[config.mk]
export PLATFORM = asap7
export DESIGN_NAME = uart_rx_flat
export DESIGN_NICKNAME = d
export VERILOG_FILES = /design/src/rtl/uart_rx_if.sv /design/src/rtl/uart_rx.sv /design/src/flat_wrapper.sv
export SDC_FILE = /design/constraint.sdc
export NUM_CORES = 1
export LEC_CHECK = 0
export BUFFER_PORTS_ARGS = -buffer_cell BUFx2_ASAP7_75t_R
export CAP_MARGIN = 20
export CORE_MARGIN = 0.5
export CORE_UTILIZATION = 26
export CORNER = TC
export CTS_CLUSTER_SIZE = 28
export DETAILED_ROUTE_END_ITERATION = 10
export REMOVE_ABC_BUFFERS = 1
export SYNTH_ARGS = -nofsm -noshare
export SYNTH_HDL_FRONTEND = slang
export SYNTH_SLANG_ARGS = --single-unit
[constraint.sdc]
# times in ps, capacitances in fF
create_clock -name clk_i -period 270 [get_ports clk_i]
set_input_delay 40.5 -clock clk_i [delete_from_list [all_inputs] [get_ports clk_i]]
set_output_delay 40.5 -clock clk_i [all_outputs]
set_load 10 [all_outputs]
[src/rtl/uart_rx_if.sv]
// Signal bundle between a UART receiver and its user: line/tick/format inputs
// toward the receiver, received word and status flags back.
interface uart_rx_if #(
  parameter int MAX_DATA_BIT_NUM = 8
);
  logic                        enable_i;
  logic                        rx_i;
  logic                        baud_tick_i;
  logic                        data_bit_num_i;
  logic                        stop_bit_num_i;
  logic [MAX_DATA_BIT_NUM-1:0] data_o;
  logic                        data_valid_o;
  logic                        frame_err_o;
  logic                        busy_o;
  logic                        start_complete_o;
  logic                        data_complete_o;
  logic                        rx_complete_o;

  modport master (
    output enable_i, rx_i, baud_tick_i, data_bit_num_i, stop_bit_num_i,
    input  data_o, data_valid_o, frame_err_o, busy_o,
           start_complete_o, data_complete_o, rx_complete_o
  );

  modport slave (
    input  enable_i, rx_i, baud_tick_i, data_bit_num_i, stop_bit_num_i,
    output data_o, data_valid_o, frame_err_o, busy_o,
           start_complete_o, data_complete_o, rx_complete_o
  );
endinterface

[src/rtl/uart_rx.sv]
// Oversampling UART receiver, 7/8 data bits, 1/2 stop bits, LSB first.
// Define UART_RX_SYNC_EN to put a two-flop synchronizer on rx_i.
module uart_rx #(
  parameter int MAX_DATA_BIT_NUM = 8,
  parameter int OVERSAMPLE       = 16
) (
  input logic     clk_i,
  input logic     s_rst_n_i,
  uart_rx_if.slave bus
);

  localparam int CW = (OVERSAMPLE > 2) ? $clog2(OVERSAMPLE) : 1;
  localparam int W  = MAX_DATA_BIT_NUM;

  typedef enum logic [1:0] {
    IDLE  = 2'd0,
    START = 2'd1,
    RECV  = 2'd2,
    STOP  = 2'd3
  } state_t;

  state_t         state_reg;
  logic [CW-1:0]  tick_cnt_reg;
  logic [3:0]     bit_cnt_reg;
  logic [W-1:0]   shift_reg;
  logic           seven_reg;
  logic           two_stop_reg;
  logic           stop_idx_reg;
  logic           stop_err_reg;
  logic           rx_prev_reg;
  logic [W-1:0]   data_reg;
  logic           data_valid_reg;
  logic           frame_err_reg;
  logic           busy_reg;
  logic           start_done_reg;
  logic           data_done_reg;
  logic           rx_done_reg;
  logic           rx_s;

`ifdef UART_RX_SYNC_EN
  logic [1:0] sync_reg;

  always_ff @(posedge clk_i) begin
    if (!s_rst_n_i) begin
      sync_reg <= 2'b11;
    end else begin
      sync_reg <= {sync_reg[0], bus.rx_i};
    end
  end

  assign rx_s = sync_reg[1];
`else
  assign rx_s = bus.rx_i;
`endif

  // Bits shift in from the top, so a short word must be moved down by the unused width.
  logic [W-1:0] word_shifted;
  logic [W-1:0] word_aligned;

  assign word_shifted = seven_reg ? (shift_reg >> (W - 7)) : (shift_reg >> (W - 8));

  genvar gi;
  generate
    for (gi = 0; gi < W; gi++) begin : g_mask
      assign word_aligned[gi] = word_shifted[gi] & ((gi < 7) || ((gi == 7) && !seven_reg));
    end
  endgenerate

  always_ff @(posedge clk_i) begin
    if (!s_rst_n_i) begin
      state_reg      <= IDLE;
      tick_cnt_reg   <= '0;
      bit_cnt_reg    <= '0;
      shift_reg      <= '0;
      seven_reg      <= 1'b0;
      two_stop_reg   <= 1'b0;
      stop_idx_reg   <= 1'b0;
      stop_err_reg   <= 1'b0;
      rx_prev_reg    <= 1'b1;
      data_reg       <= '0;
      data_valid_reg <= 1'b0;
      frame_err_reg  <= 1'b0;
      busy_reg       <= 1'b0;
      start_done_reg <= 1'b0;
      data_done_reg  <= 1'b0;
      rx_done_reg    <= 1'b0;
    end else begin
      data_valid_reg <= 1'b0;
      if (bus.baud_tick_i) begin
        rx_prev_reg <= rx_s;
        case (state_reg)
          IDLE: begin
            if (bus.enable_i && rx_prev_reg && !rx_s) begin
              state_reg      <= START;
              busy_reg       <= 1'b1;
              tick_cnt_reg   <= '0;
              start_done_reg <= 1'b0;
              data_done_reg  <= 1'b0;
              rx_done_reg    <= 1'b0;
            end
          end
          START: begin
            if (tick_cnt_reg == CW'(OVERSAMPLE / 2 - 1)) begin
              tick_cnt_reg <= '0;
              if (!rx_s) begin
                state_reg      <= RECV;
                start_done_reg <= 1'b1;
                seven_reg      <= bus.data_bit_num_i;
                two_stop_reg   <= bus.stop_bit_num_i;
                bit_cnt_reg    <= '0;
                shift_reg      <= '0;
              end else begin
                state_reg <= IDLE;
                busy_reg  <= 1'b0;
              end
            end else begin
              tick_cnt_reg <= tick_cnt_reg + 1'b1;
            end
          end
          RECV: begin
            if (tick_cnt_reg == CW'(OVERSAMPLE - 1)) begin
              tick_cnt_reg <= '0;
              shift_reg    <= {rx_s, shift_reg[W-1:1]};
              bit_cnt_reg  <= bit_cnt_reg + 4'd1;
              if (bit_cnt_reg == (seven_reg ? 4'd6 : 4'd7)) begin
                state_reg     <= STOP;
                data_done_reg <= 1'b1;
                stop_idx_reg  <= 1'b0;
                stop_err_reg  <= 1'b0;
              end
            end else begin
              tick_cnt_reg <= tick_cnt_reg + 1'b1;
            end
          end
          STOP: begin
            if (tick_cnt_reg == CW'(OVERSAMPLE - 1)) begin
              tick_cnt_reg <= '0;
              if (two_stop_reg && !stop_idx_reg) begin
                stop_idx_reg <= 1'b1;
                stop_err_reg <= !rx_s;
              end else begin
                state_reg      <= IDLE;
                busy_reg       <= 1'b0;
                data_reg       <= word_aligned;
                data_valid_reg <= 1'b1;
                frame_err_reg  <= stop_err_reg | !rx_s;
                rx_done_reg    <= 1'b1;
                // Keep the pre-sample line level so a start edge landing on this tick is still seen.
                rx_prev_reg    <= rx_prev_reg;
              end
            end else begin
              tick_cnt_reg <= tick_cnt_reg + 1'b1;
            end
          end
          default: begin
            state_reg    <= IDLE;
            busy_reg     <= 1'b0;
            tick_cnt_reg <= '0;
          end
        endcase
      end
    end
  end

  assign bus.data_o           = data_reg;
  assign bus.data_valid_o     = data_valid_reg;
  assign bus.frame_err_o      = frame_err_reg;
  assign bus.busy_o           = busy_reg;
  assign bus.start_complete_o = start_done_reg;
  assign bus.data_complete_o  = data_done_reg;
  assign bus.rx_complete_o    = rx_done_reg;

endmodule

[src/flat_wrapper.sv]
// flat-port wrapper written by rule: the top's interface ports become plain ports
module uart_rx_flat 
#(
  parameter int MAX_DATA_BIT_NUM = 8,
  parameter int OVERSAMPLE       = 16
)
  (clk_i, s_rst_n_i, bus_enable_i, bus_rx_i, bus_baud_tick_i, bus_data_bit_num_i, bus_stop_bit_num_i, bus_data_o, bus_data_valid_o, bus_frame_err_o, bus_busy_o, bus_start_complete_o, bus_data_complete_o, bus_rx_complete_o);
  uart_rx_if #(.MAX_DATA_BIT_NUM(MAX_DATA_BIT_NUM)) bus_i ();
  input logic clk_i;
  input logic s_rst_n_i;
  input wire logic [$bits(bus_i.enable_i)-1:0] bus_enable_i;
  input wire logic [$bits(bus_i.rx_i)-1:0] bus_rx_i;
  input wire logic [$bits(bus_i.baud_tick_i)-1:0] bus_baud_tick_i;
  input wire logic [$bits(bus_i.data_bit_num_i)-1:0] bus_data_bit_num_i;
  input wire logic [$bits(bus_i.stop_bit_num_i)-1:0] bus_stop_bit_num_i;
  output wire logic [$bits(bus_i.data_o)-1:0] bus_data_o;
  output wire logic [$bits(bus_i.data_valid_o)-1:0] bus_data_valid_o;
  output wire logic [$bits(bus_i.frame_err_o)-1:0] bus_frame_err_o;
  output wire logic [$bits(bus_i.busy_o)-1:0] bus_busy_o;
  output wire logic [$bits(bus_i.start_complete_o)-1:0] bus_start_complete_o;
  output wire logic [$bits(bus_i.data_complete_o)-1:0] bus_data_complete_o;
  output wire logic [$bits(bus_i.rx_complete_o)-1:0] bus_rx_complete_o;
  assign bus_i.enable_i = bus_enable_i;
  assign bus_i.rx_i = bus_rx_i;
  assign bus_i.baud_tick_i = bus_baud_tick_i;
  assign bus_i.data_bit_num_i = bus_data_bit_num_i;
  assign bus_i.stop_bit_num_i = bus_stop_bit_num_i;
  assign bus_data_o = bus_i.data_o;
  assign bus_data_valid_o = bus_i.data_valid_o;
  assign bus_frame_err_o = bus_i.frame_err_o;
  assign bus_busy_o = bus_i.busy_o;
  assign bus_start_complete_o = bus_i.start_complete_o;
  assign bus_data_complete_o = bus_i.data_complete_o;
  assign bus_rx_complete_o = bus_i.rx_complete_o;
  uart_rx #(.MAX_DATA_BIT_NUM(MAX_DATA_BIT_NUM), .OVERSAMPLE(OVERSAMPLE)) u_core (.clk_i(clk_i), .s_rst_n_i(s_rst_n_i), .bus(bus_i));
endmodule
# Word-level counts from Yosys, hierarchy flattened

Index checks and enable logic that the tools add are counted.

Register bits: 37
Input port bits: 7
Output and inout port bits: 14
Word-level logic and storage cells: 114

Add/subtract/negate cells: 2
Equal/unequal tests: 16
Multiplexer cells: 50
Bitwise operators: 4
Reduce and logical (&&, ||, !) cells: 26

Operator list:

| operator            | count |
|---|---|
| $mux 8              | 4 |
| $mux 4              | 6 |
| $mux 1              | 23 |
| $reduce_and 5->1    | 4 |
| $pmux 8 s2          | 1 |
| $mux 2              | 7 |
| $reduce_and 7->1    | 2 |
| $ne 2x1->1 const B  | 6 |
| $pmux 4 s3          | 1 |
| $reduce_and 4->1    | 3 |
| $pmux 1 s2          | 5 |
| $reduce_bool 2->1   | 5 |
| $add 4x1->4 const B | 2 |
| $pmux 2 s4          | 1 |
| $pmux 4 s2          | 1 |
| $ne 2x2->1 const B  | 3 |
| $reduce_and 6->1    | 1 |
| $eq 2x2->1 const B  | 2 |
| $eq 4x3->1 const B  | 1 |
| $eq 4x4->1          | 1 |
| $eq 4x4->1 const B  | 1 |
| $reduce_and 2->1    | 2 |
| $logic_and 1x1->1   | 3 |
| $logic_not 1->1     | 3 |
| other kinds (9)     | 10 |

# Longest topological paths before layout

Gate-level depths: netlist of run 1.

Depth after elaboration: 5
Gate-level depth with buffers: 6
Gate-level depth less buffers: 4

# Worst setup path after synthesis of run 1

No wires, ideal clock.

Path kind: reg-to-reg
From: reg u_core.tick_cnt_reg[1]
To: reg u_core.data_done_reg, in the netlist u_core.bus.data_complete_o
Library setup time: 20.7 ps
Arrival time: 232.8 ps
Data required time: 249.3 ps
Setup slack: 16.5 ps
Cell stages (with the launch flop): 6
Buffers on the path: 1
Period minus slack after synthesis: 253.5 ps
Cell sequence: DFFHQNx1 > BUFx6f > OR4x2 > OR4x1 > OR5x1 > NAND2x1

Word-level cells in the longest chain between the ends: 3

RTL lines:

| what                              | RTL line       | text |
|---|---|---|
| start: declaration                | uart_rx.sv:23  | `logic [CW-1:0] tick_cnt_reg;` |
| start signal: assignment          | uart_rx.sv:117 | `tick_cnt_reg <= tick_cnt_reg + 1'b1;` |
| start signal: assignment          | uart_rx.sv:132 | `tick_cnt_reg <= tick_cnt_reg + 1'b1;` |
| start signal: assignment          | uart_rx.sv:152 | `tick_cnt_reg <= tick_cnt_reg + 1'b1;` |
| $eq 4x4->1                        | uart_rx.sv:121 | `if (tick_cnt_reg == CW'(OVERSAMPLE - 1)) begin` |
| $ne 2x1->1 (no source line)       | --             |  |
| $reduce_and 5->1 (no source line) | --             |  |
| end signal: assignment            | uart_rx.sv:85  | `data_done_reg <= 1'b0;` |
| end signal: assignment            | uart_rx.sv:98  | `data_done_reg <= 1'b0;` |
| end signal: assignment            | uart_rx.sv:127 | `data_done_reg <= 1'b1;` |
| end: declaration                  | uart_rx.sv:36  | `logic data_done_reg;` |

No other way between the ends.
A chain may end at the register's enable or synchronous reset.

# Worst setup path after layout of run 1

From: reg u_core.state_reg[1]
To: reg u_core.shift_reg[3]

Word-level cells in the longest chain between the ends: 3
Elaborated cells between the ends (all ways): 8
Classes of those cells: eq/ne (5); mux (1); reduce/logical (2)

RTL lines:

| what                                                      | RTL line       | text |
|---|---|---|
| start: declaration                                        | uart_rx.sv:22  | `state_t state_reg;` |
| start signal: assignment                                  | uart_rx.sv:71  | `state_reg <= IDLE;` |
| start signal: assignment                                  | uart_rx.sv:94  | `state_reg <= START;` |
| start signal: assignment                                  | uart_rx.sv:106 | `state_reg <= RECV;` |
| $eq 2x2->1 or $eq 2x1->1 (tied branches)                  | uart_rx.sv:91  | `case (state_reg)` |
| $ne 2x1->1 (no source line), or another cell as far along | --             |  |
| $reduce_and 5->1 (no source line)                         | --             |  |
| end signal: assignment                                    | uart_rx.sv:123 | `shift_reg <= {rx_s, shift_reg[W-1:1]};` |
| end: declaration                                          | uart_rx.sv:25  | `logic [W-1:0] shift_reg;` |

Parallel ways exist; a longest one is shown, timed or not.

==> results.toml, run 1 <==
[floorplan]
core-area_um2 = 106.9
io_pins = 21
dieArea_um2 = 132.3
die_w_um = 11.50
die_h_um = 11.50
initial_core_util_pct = 26.82
placementRows = 38

[cts]
clkTransAtPathRegs_ps = 36
root_buffer = "BUFx2"
postCtsHoldBufs = 0
tritoncts = "built"
cts-resized-gates = 0
postCtsSetupBuffers = 0
clock_latency_ps = 54
cts.sinks = 37
cts_buffers = 5
cts-htree-levels = 2
clk_path_buf_depth = 2

[worst_setup_path]
reg2reg_depth = 4
worstPathArrival_ps = 300
critPathCaptureType = "flop"
r2r_start = "u_core.state_reg[1]$_SDFFE_PN0P_"
critPathKind = "reg2reg"
cp-start-kind = "flop"
critical_path_required_ps = 311
r2r_setup_slack_ps = 10
path_max_fanout = 10
timing.rr.end = "u_core.shift_reg[3]$_SDFFE_PN0P_"

[sta]
fin_crit_sh_pct = 96.14
final_hold_viol_count = 0
skew_ps = 4.585
fmax_ghz = 3.853
max_slew.worst_pin.slew_ps = 87.79
rsz0062_at_grt = "no"
slew_violations = 0
report.final.setup_viol = 0
holdWs_ps = 18.07
period_minus_slack_ps = 259.6
max-slew-margin-rel_pct = 72.57

[power_and_ir_drop]
vdd_ir_drop_max_v = 0.004978
power-per-cell-area_nw_per_um2 = 12460
p_leak_nw = 30.34
p_total_mw = 0.4185

[yosys]
synthDominantCellAreaShare_pct = 37.62
yosys-top-cells-count = "INVx1 (40), DFFHQNx1 (37), AND2x2 (19)"
synthTopCellsByArea = "DFFHQNx1 (38%), INVx1 (6.1%), AND2x2 (5.8%)"
synthesis.area_um2 = 28.68
ys_warn_count = 1
avgSynthCellArea_um2 = 0.1275
ys_ff_latch = 37
ys_dominant_reg_cell = "DFFHQNx1"
ys_async_sr_fraction_pct = 0
yosysMostFrequentCell = "INVx1"
synth_cells = 225
yosys.area.top_type = "DFFHQNx1"
ys_seq_area_share_pct = 37.62
synth_cell_type_count = 35

[route]
routed_via_density = 6.260
drtIter0Drc = 29
vias = 2072
wl_per_cell_um = 1.532
drt_wl_total_um = 507
ant_nets = 0
drc = 0
drt_pass1_iterations = 2

[grt]
grt_pass1_vias = 1895
grt_usage_pct = 4.895
grt_max_degree = 18
grt_pass1_wl_um = 852
grt-ovfl-total = 0

[place]
dp_hpwl_um = 380.7
io_buffers = 20
place_congestion = 0.5368

[layout]
regArea_um2 = 10.79
final_nets = 261
multiInputGateArea_um2 = 14.92
num-fill-cells = 542
layout-drive-gt1-share_pct = 32.16
area_growth_syn_to_layout_pct = 17.13
diodes = 0

[outcome]
status = "finished, final reports clean"

[min_path]
min_path_type = "in2reg"
hold_path_startpoint = "bus_rx_i"
hold_depth = 2
hold_end = "u_core.shift_reg[7]$_SDFFE_PN0P_"

[run]
cap_viol_max_count = 0
-- logic make-up (layout without fill, tap and decap cells) --
| family | Yosys count | after routing | share of synthesized area (%) |
|---|---|---|---|
| AOI/OAI and AO/OA | 65 | 65 | 27.96 |
| xor gates and xnor gates | 1 | 1 | 0.5592 |
| buffers and inverters | 52 | 82 | 10.37 |
| DFF | 37 | 37 | 37.62 |
| and+or+nand+nor | 70 | 70 | 23.49 |
-- report_power, final --
part           switching [mW]  total [mW]  internal, mW
Sequential            0.00716       0.178         0.171
Combinational          0.0579      0.0973        0.0393
Clock                  0.0569       0.143        0.0864
Total                   0.122       0.419         0.297
-- per-layer routing --
metal	part of all wire, %	routed length [um]	track usage (%)
M7	0	0	0
M6	0	0	0
M5	2.4	12	1.577
M4	6.1	31	1.616
M3	49	247	9.284
M2	43	216	11.53
-- worst max-delay path, cell delays in order (launching register included) --
cell and delay (ps):
DFFHQNx1 82, INVx2 37, AND2x2 30, AND5x1 60, AO32x1 36
-- cell type report --
type	instances	area share, %
multi-input cells	136	44.40
clock buffers	8	3.602
repair buffers	33	7.899
inverters	41	5.382
well taps	76	6.597
flip-flops and latches	37	32.12
-- per-stage QoR --
step                      cell area (um^2)  setup TNS [ps]  std cells  setup WS, ps  util [%]
after detailed placement             32.38               0        323         15.63     30.28
final                                33.59               0        331         10.43     31.42
after global placement               32.38               0        323         17.11     30.28
after global routing                 33.59               0        331         4.149     31.42
after CTS                            33.59               0        331         13.01     31.42
after floorplan                      27.51          -2.796        214        -2.796         -
-- worst max-delay path by stage --
stage               depth (start not counted)                                 from  slack [ps]                                 endpoint
global route                                4  u_core.tick_cnt_reg[1]$_SDFFE_PN0P_           4  u_core.bus.data_complete_o$_SDFFE_PN0P_
CTS                                         4  u_core.tick_cnt_reg[1]$_SDFFE_PN0P_          13  u_core.bus.data_complete_o$_SDFFE_PN0P_
global placement                            4     u_core.state_reg[1]$_SDFFE_PN0P_          17         u_core.shift_reg[2]$_SDFFE_PN0P_
detailed placement                          4  u_core.tick_cnt_reg[1]$_SDFFE_PN0P_          16  u_core.bus.data_complete_o$_SDFFE_PN0P_
finish                                      4     u_core.state_reg[1]$_SDFFE_PN0P_          10         u_core.shift_reg[3]$_SDFFE_PN0P_
floorplan                                   4     u_core.state_reg[0]$_SDFFE_PN0P_          -3         u_core.state_reg[1]$_SDFFE_PN0P_
-- cells in the final DEF (no fill, tap or decap), types with 3 or more instances in the layout --
| cell type | netlist | routed |
|---|---|---|
| OA211x2 | 4 | 4 |
| OR3x1 | 9 | 9 |
| NOR2x1 | 5 | 5 |
| BUFx3 | 2 | 12 |
| DFFHQNx1 | 37 | 37 |
| OA21x2 | 4 | 4 |
| INVx1 | 40 | 40 |
| AOI21x1 | 3 | 3 |
| AND4x1 | 3 | 3 |
| AND5x1 | 4 | 4 |
| OAI22x1 | 10 | 10 |
| AOI211x1 | 5 | 5 |
| AND3x1 | 8 | 8 |
| AND2x2 | 19 | 19 |
| OR2x2 | 5 | 5 |
| OR4x1 | 4 | 4 |
| NAND2x1 | 7 | 7 |
| AO32x1 | 11 | 11 |
| BUFx2 | 6 | 25 |
| AO21x1 | 17 | 17 |
| OAI21x1 | 3 | 3 |
| AO22x1 | 3 | 3 |
No activity file was read; power rests on OpenSTA's default activity.
==> run 2: changes to the inputs <==
--- a/config.mk
+++ b/config.mk
@@ -7,9 +7,11 @@
 export LEC_CHECK = 0
 export BUFFER_PORTS_ARGS = -buffer_cell BUFx2_ASAP7_75t_R
 export CAP_MARGIN = 20
+export CORE_ASPECT_RATIO = 1.2
 export CORE_MARGIN = 0.5
 export CORE_UTILIZATION = 26
 export CORNER = TC
+export CTS_BUF_LIST = BUFx8_ASAP7_75t_R
 export CTS_CLUSTER_SIZE = 28
 export DETAILED_ROUTE_END_ITERATION = 10
 export REMOVE_ABC_BUFFERS = 1
==> constraint.sdc (replaced) <==
# times in ps, capacitances in fF
create_clock -name clk_i -period 210 [get_ports clk_i]
set_input_delay 31.5 -clock clk_i [delete_from_list [all_inputs] [get_ports clk_i]]
set_output_delay 31.5 -clock clk_i [all_outputs]
set_load 10 [all_outputs]
==> run 2 against run 1 <==
Effect of this change:
- first-iteration DRC count grew 24%
- design area increased by 15%
- register-to-register slack worse by 28 ps
- flip-flop and latch count unchanged
- clock power up 20%
- clock skew down 2.4 ps
- combinational power up 94%
- highest routed layer unchanged
- the run now ends with setup timing unresolved
- non-clock buffer count up 38
- count of clock-buffer cells in the layout fell by 3
- hold slack improved by 15 ps
- core utilization increased by 4.3 points
==> results.toml, run 2 (synthesis results as in run 1) <==
[outcome]
status = "complete, but fails checks"
violations = "setup timing"

[route]
ant_nets = 0
routed_via_density = 6.008
drt_wl_total_um = 592
wl_per_cell_um = 1.558
drtIter0Drc = 36
drt_pass1_iterations = 3
vias = 2283
drc = 0

[cts]
postCtsHoldBufs = 0
clkTransAtPathRegs_ps = 17
clk_path_buf_depth = 2
root_buffer = "BUFx8"
cts-htree-levels = 2
clock_latency_ps = 48
cts_buffers = 5
tritoncts = "built"
cts.sinks = 37

[floorplan]
initial_core_util_pct = 26.61
dieArea_um2 = 132.4
die_w_um = 10.59
die_h_um = 12.50
io_pins = 21
placementRows = 42
core-area_um2 = 107.8

[layout]
diodes = 0
stdcell_count = 380
regArea_um2 = 10.79
layout_commonest_cell = "BUFx3"
multiInputGateArea_um2 = 15.95
layout_common_cells = "BUFx3 (44), INVx1 (39), DFFHQNx1 (37)"
layout-drive-gt1-share_pct = 42.91
area_growth_syn_to_layout_pct = 34.16
num-fill-cells = 523
final_nets = 302

[grt]
grt_util_m2_pct = 12.26
grt_pass1_wl_um = 945
top_usage_layer = "M3"
grt-ovfl-total = 0
m4_usage_pct = 1.385
m3_usage_pct = 12.42
grt_max_degree = 24
grt_pass1_vias = 2076
grt_usage_pct = 5.729

[worst_setup_path]
timing.rr.end = "u_core.shift_reg[1]$_SDFFE_PN0P_"
crit_path_top_delay_cell = "OR4x2"
cpLargestDelayFamily = "compound AO/OA/AOI/OAI gates"
critPathCaptureType = "flop"
cp-start-kind = "flop"
cp_cell_sequence = "OR4x2, BUFx3, AO31x2, AO211x2, AO32x1"
cpPeakStageDelay_ps = 58
r2r_start = "u_core.tick_cnt_reg[2]$_SDFFE_PN0P_"
cp.buffers_inverters = 1
r2r_setup_slack_ps = -18
worst-path-stages = 5
reg2reg_depth = 5
endpoint = "u_core.shift_reg[1]$_SDFFE_PN0P_"
path_max_fanout = 6
critical_path_required_ps = 254
cp-startpoint = "u_core.tick_cnt_reg[2]$_SDFFE_PN0P_"
worstPathArrival_ps = 271
critPathKind = "reg2reg"

[power_and_ir_drop]
p_comb_share_pct = 32.1
pwr-share-clk_pct = 29.2
internal_power_mw = 0.4032
switchingPower_mw = 0.1841
vdd_ir_drop_max_v = 0.004554
swShare_pct = 31.34
p_leak_nw = 38.44
seq_power_share_pct = 38.7
power-per-cell-area_nw_per_um2 = 15260

[sta]
max-slew-margin-rel_pct = 83.01
final_hold_viol_count = 0
report.final.setup_viol = 34
skew_ps = 2.201
fmax_ghz = 4.396
rsz0062_at_grt = "yes"
finalWorstSetupSlack_ps = -17.50
fin_crit_sh_pct = 108.3
slew_violations = 0
period_minus_slack_ps = 227.5
holdWs_ps = 32.66
max_slew.worst_pin.slew_ps = 54.38

[place]
dp_hpwl_um = 410.4
place_inst = 357
io_buffers = 20
place_congestion = 0.5128

[min_path]
min_path_type = "in2reg"

[run]
cap_viol_max_count = 0
## run 2: cell count changes in the layout (fill, tap and decap cells not counted), sizes merged
cell,previous run,this run
BUF,41,76
INV,41,44
AO21,18,19
AO211,2,3
NAND3,1,2
## run 2: how the worst min path moves through the flow
stage	from	end	slack (ps)	cells after the start
2_1_floorplan	s_rst_n_i	u_core.tick_cnt_reg[3]$_SDFFE_PN0P_	33	1
3_3_place_gp	u_core.bus.data_o[5]$_SDFFE_PN0P_	u_core.bus.data_o[5]$_SDFFE_PN0P_	52	1
3_5_place_dp	u_core.bus.data_o[6]$_SDFFE_PN0P_	u_core.bus.data_o[6]$_SDFFE_PN0P_	52	1
4_1_cts	bus_data_bit_num_i	u_core.seven_reg$_SDFFE_PN0P_	32	4
5_1_grt	bus_data_bit_num_i	u_core.seven_reg$_SDFFE_PN0P_	33	4
6_report	bus_rx_i	u_core.shift_reg[7]$_SDFFE_PN0P_	33	3
## run 2: layout make-up
type | count | share of cell area [%]
Clock buffer | 5 | 2.274
Clock inverter | 3 | 0.6821
Inverter | 41 | 4.737
Multi-Input combinational cell | 139 | 41.46
Sequential cell | 37 | 28.04
Tap cell | 84 | 6.366
Timing Repair Buffer | 71 | 16.45
## run 2: power by group through the flow
stage | clock [mW] | combinational, mW | sequential (mW)
2_1_floorplan | 0 | 0.0852 | 0.244
3_3_place_gp | 0 | 0.161 | 0.234
6_report | 0.172 | 0.189 | 0.227
4_1_cts | 0.174 | 0.187 | 0.227
3_5_place_dp | 0 | 0.162 | 0.234
5_1_grt | 0.179 | 0.195 | 0.228
## run 2: repair_timing
item | CTS | global route
setup buffers | 12 | 1
gates cloned | 3 | 0
pin swaps | 35 | 11
setup endpoints to repair | 37 | 37
resized for setup | 7 | 1
## run 2: through the flow
step | area (um^2) | setup slack [ps] | power (mW) | util (%) | setup TNS, ps
finish | 38.48 | -17.50 | 0.5873 | 35.70 | -385.2
global route | 38.48 | -23.79 | 0.6013 | 35.70 | -607.8
CTS | 38.37 | -16.14 | 0.5886 | 35.61 | -354.5
detailed placement | 35.06 | -25.00 | 0.3960 | 32.54 | -712.8
global placement | 35.06 | -23.61 | 0.3954 | 32.54 | -659.3
floorplan | 27.51 | -62.80 | 0.3291 | - | -1504
## run 2: worst register-to-register path: stages, from the launching register on
cell,delay (ps)
DFFHQNx1,53
OR4x2,58
BUFx3,26
AO31x2,23
AO211x2,31
AO32x1,33
## run 2: metal layers
layer | part of all wire, % | up-vias | wire, um
M1 | - | 935 | -
M2 | 39 | 1236 | 229
M3 | 53 | 97 | 313
M4 | 6.3 | 15 | 37
M5 | 2.0 | 0 | 12
M6 | 0 | 0 | 0
M7 | 0 | - | 0
==> run 3: changes to the inputs <==
--- a/config.mk
+++ b/config.mk
@@ -14,6 +14,7 @@
 export CTS_BUF_LIST = BUFx8_ASAP7_75t_R
 export CTS_CLUSTER_SIZE = 28
 export DETAILED_ROUTE_END_ITERATION = 10
+export MAX_ROUTING_LAYER = M5
 export REMOVE_ABC_BUFFERS = 1
 export SYNTH_ARGS = -nofsm -noshare
 export SYNTH_HDL_FRONTEND = slang
==> run 3 against run 2 <==
Effect of this change:
- the run still ends with setup timing unresolved
- sequential power barely moved
- critical path type unchanged
- clock skew up 0.087 ps
- worst setup slack got worse by 2.9 ps
- largest power group unchanged
- design area is 0.68% lower
- cell count down 0.53%
- sequential share of layout area up 0.19 points
- die area unchanged
- global-route usage is 1.6 points higher
- combinational power down 3%
- largest cell class unchanged
- flip-flop and latch count unchanged
==> results.toml, run 3 (synthesis results as in run 1) <==
[outcome]
status = "complete, but fails checks"
violations = "setup timing"

[cts]
clock_latency_ps = 48
root_buffer = "BUFx8"
clkTransAtPathRegs_ps = 17
tritoncts = "built"
cts_buffers = 5
cts.sinks = 37
cts-htree-levels = 2
postCtsHoldBufs = 0
clk_path_buf_depth = 2

[sta]
skew_ps = 2.288
max-slew-margin-rel_pct = 82.80
slew_violations = 0
tns_ps = -472.5
max_slew.worst_pin.slew_ps = 55.05
final_hold_viol_count = 0
fmax_ghz = 4.340
period_minus_slack_ps = 230.4
finalWorstSetupSlack_ps = -20.39
fin_crit_sh_pct = 109.7
report.final.setup_viol = 34
rsz0062_at_grt = "yes"

[layout]
diodes = 0
final_nets = 300
area_growth_syn_to_layout_pct = 33.25
layout-drive-gt1-share_pct = 43.20
stdcell_count = 378
fin_area_um2 = 38.21
layout_commonest_cell = "BUFx3"
layout_common_cells = "BUFx3 (44), INVx1 (39), DFFHQNx1 (37)"

[min_path]
hold_depth = 3
hold_end = "u_core.shift_reg[7]$_SDFFE_PN0P_"
min_path_type = "in2reg"
hold_path_startpoint = "bus_rx_i"

[worst_setup_path]
cp-start-kind = "flop"
worstPathArrival_ps = 274
r2r_start = "u_core.tick_cnt_reg[3]$_SDFFE_PN0P_"
path_max_fanout = 6
r2r_setup_slack_ps = -20
critical_path_required_ps = 253
reg2reg_depth = 5
critPathKind = "reg2reg"
critPathCaptureType = "flop"
timing.rr.end = "u_core.bus.data_o[2]$_SDFFE_PN0P_"

[grt]
grt-ovfl-total = 0
grt_pass1_vias = 2004
grt_pass1_wl_um = 927
grt_max_degree = 24
grt_usage_pct = 7.291

[floorplan]
core-area_um2 = 107.8
io_pins = 21
die_h_um = 12.50
initial_core_util_pct = 26.61
placementRows = 42
dieArea_um2 = 132.4
die_w_um = 10.59

[route]
routed_via_density = 5.921
drt_wl_total_um = 579
drt_pass1_iterations = 3
drc = 0
ant_nets = 0
vias = 2238
drtIter0Drc = 41
wl_per_cell_um = 1.532

[place]
place_congestion = 0.5677
io_buffers = 20
place_inst = 357
dp_hpwl_um = 407.5
post_dp_cell_area_um2 = 35.06

[power_and_ir_drop]
p_total_mw = 0.5835
p_leak_nw = 37.81
vdd_ir_drop_max_v = 0.004289
power-per-cell-area_nw_per_um2 = 15270

[run]
cap_viol_max_count = 0
[run 3: cell count changes in the layout (fill, tap and decap cells not counted), sizes merged]
cell,previous run,this run
BUF,76,74
[run 3: power breakdown]
part | total [mW] | switching (mW) | internal, mW | leakage (nW)
Combinational | 0.184 | 0.0942 | 0.0901 | 28.2
Sequential | 0.227 | 0.00531 | 0.222 | 8.11
Clock | 0.172 | 0.0833 | 0.0886 | 1.50
[run 3: cell type report]
| cell class | instances | area (um^2) |
|---|---|---|
| well taps | 84 | 2.449 |
| flip-flops and latches | 37 | 10.79 |
| multi-input cells | 139 | 15.98 |
| clock inverters | 3 | 0.2624 |
| fillers | 515 | 69.56 |
| clock buffers | 5 | 0.8748 |
| repair buffers | 69 | 6.036 |
| inverters | 41 | 1.823 |
[run 3: layer usage]
layer,share of wire (%),wire (um),vias to the layer above,global-route usage (%)
M7,0,0,-,-
M6,0,0,0,-
M5,2.2,13,0,1.761
M4,5.2,30,13,1.231
M3,53,306,86,12.25
M2,40,229,1207,11.86
M1,-,-,932,-
[run 3: worst max path at each step]
stage                                                    to                                 from  cells past startpoint
CTS                       u_core.bus.data_o[0]$_SDFFE_PN0P_     u_core.state_reg[1]$_SDFFE_PN0P_                      6
global route              u_core.bus.data_o[0]$_SDFFE_PN0P_  u_core.tick_cnt_reg[3]$_SDFFE_PN0P_                      5
global placement    u_core.bus.data_complete_o$_SDFFE_PN0P_  u_core.tick_cnt_reg[3]$_SDFFE_PN0P_                      4
detailed placement  u_core.bus.data_complete_o$_SDFFE_PN0P_  u_core.tick_cnt_reg[2]$_SDFFE_PN0P_                      4
finish                    u_core.bus.data_o[2]$_SDFFE_PN0P_  u_core.tick_cnt_reg[3]$_SDFFE_PN0P_                      5
floorplan                  u_core.state_reg[1]$_SDFFE_PN0P_     u_core.state_reg[0]$_SDFFE_PN0P_                      4
[run 3: metrics by stage]
step	setup slack, ps	hold slack (ps)	utilization, %
after detailed placement	-25.59	52.26	32.54
after floorplan	-62.80	33.35	-
after CTS	-17.31	31.95	35.32
after global routing	-26.96	32.85	35.46
after global placement	-23.58	51.74	32.54
final	-20.39	32.06	35.46
[run 3: what timing repair did]
action / CTS / global route
pin swaps: 38 / 18
setup buffers: 11 / 1
gates cloned: 3 / 0
resized for setup: 5 / 5
endpoints found under the setup margin: 37 / 37
[run 3: critical path, cell delays in order, from the launching register on]
cell and delay (ps):
DFFHQNx1 55, OR4x2 59, AOI211x1 23, BUFx3 31
AO21x2 37, OAI22x1 17
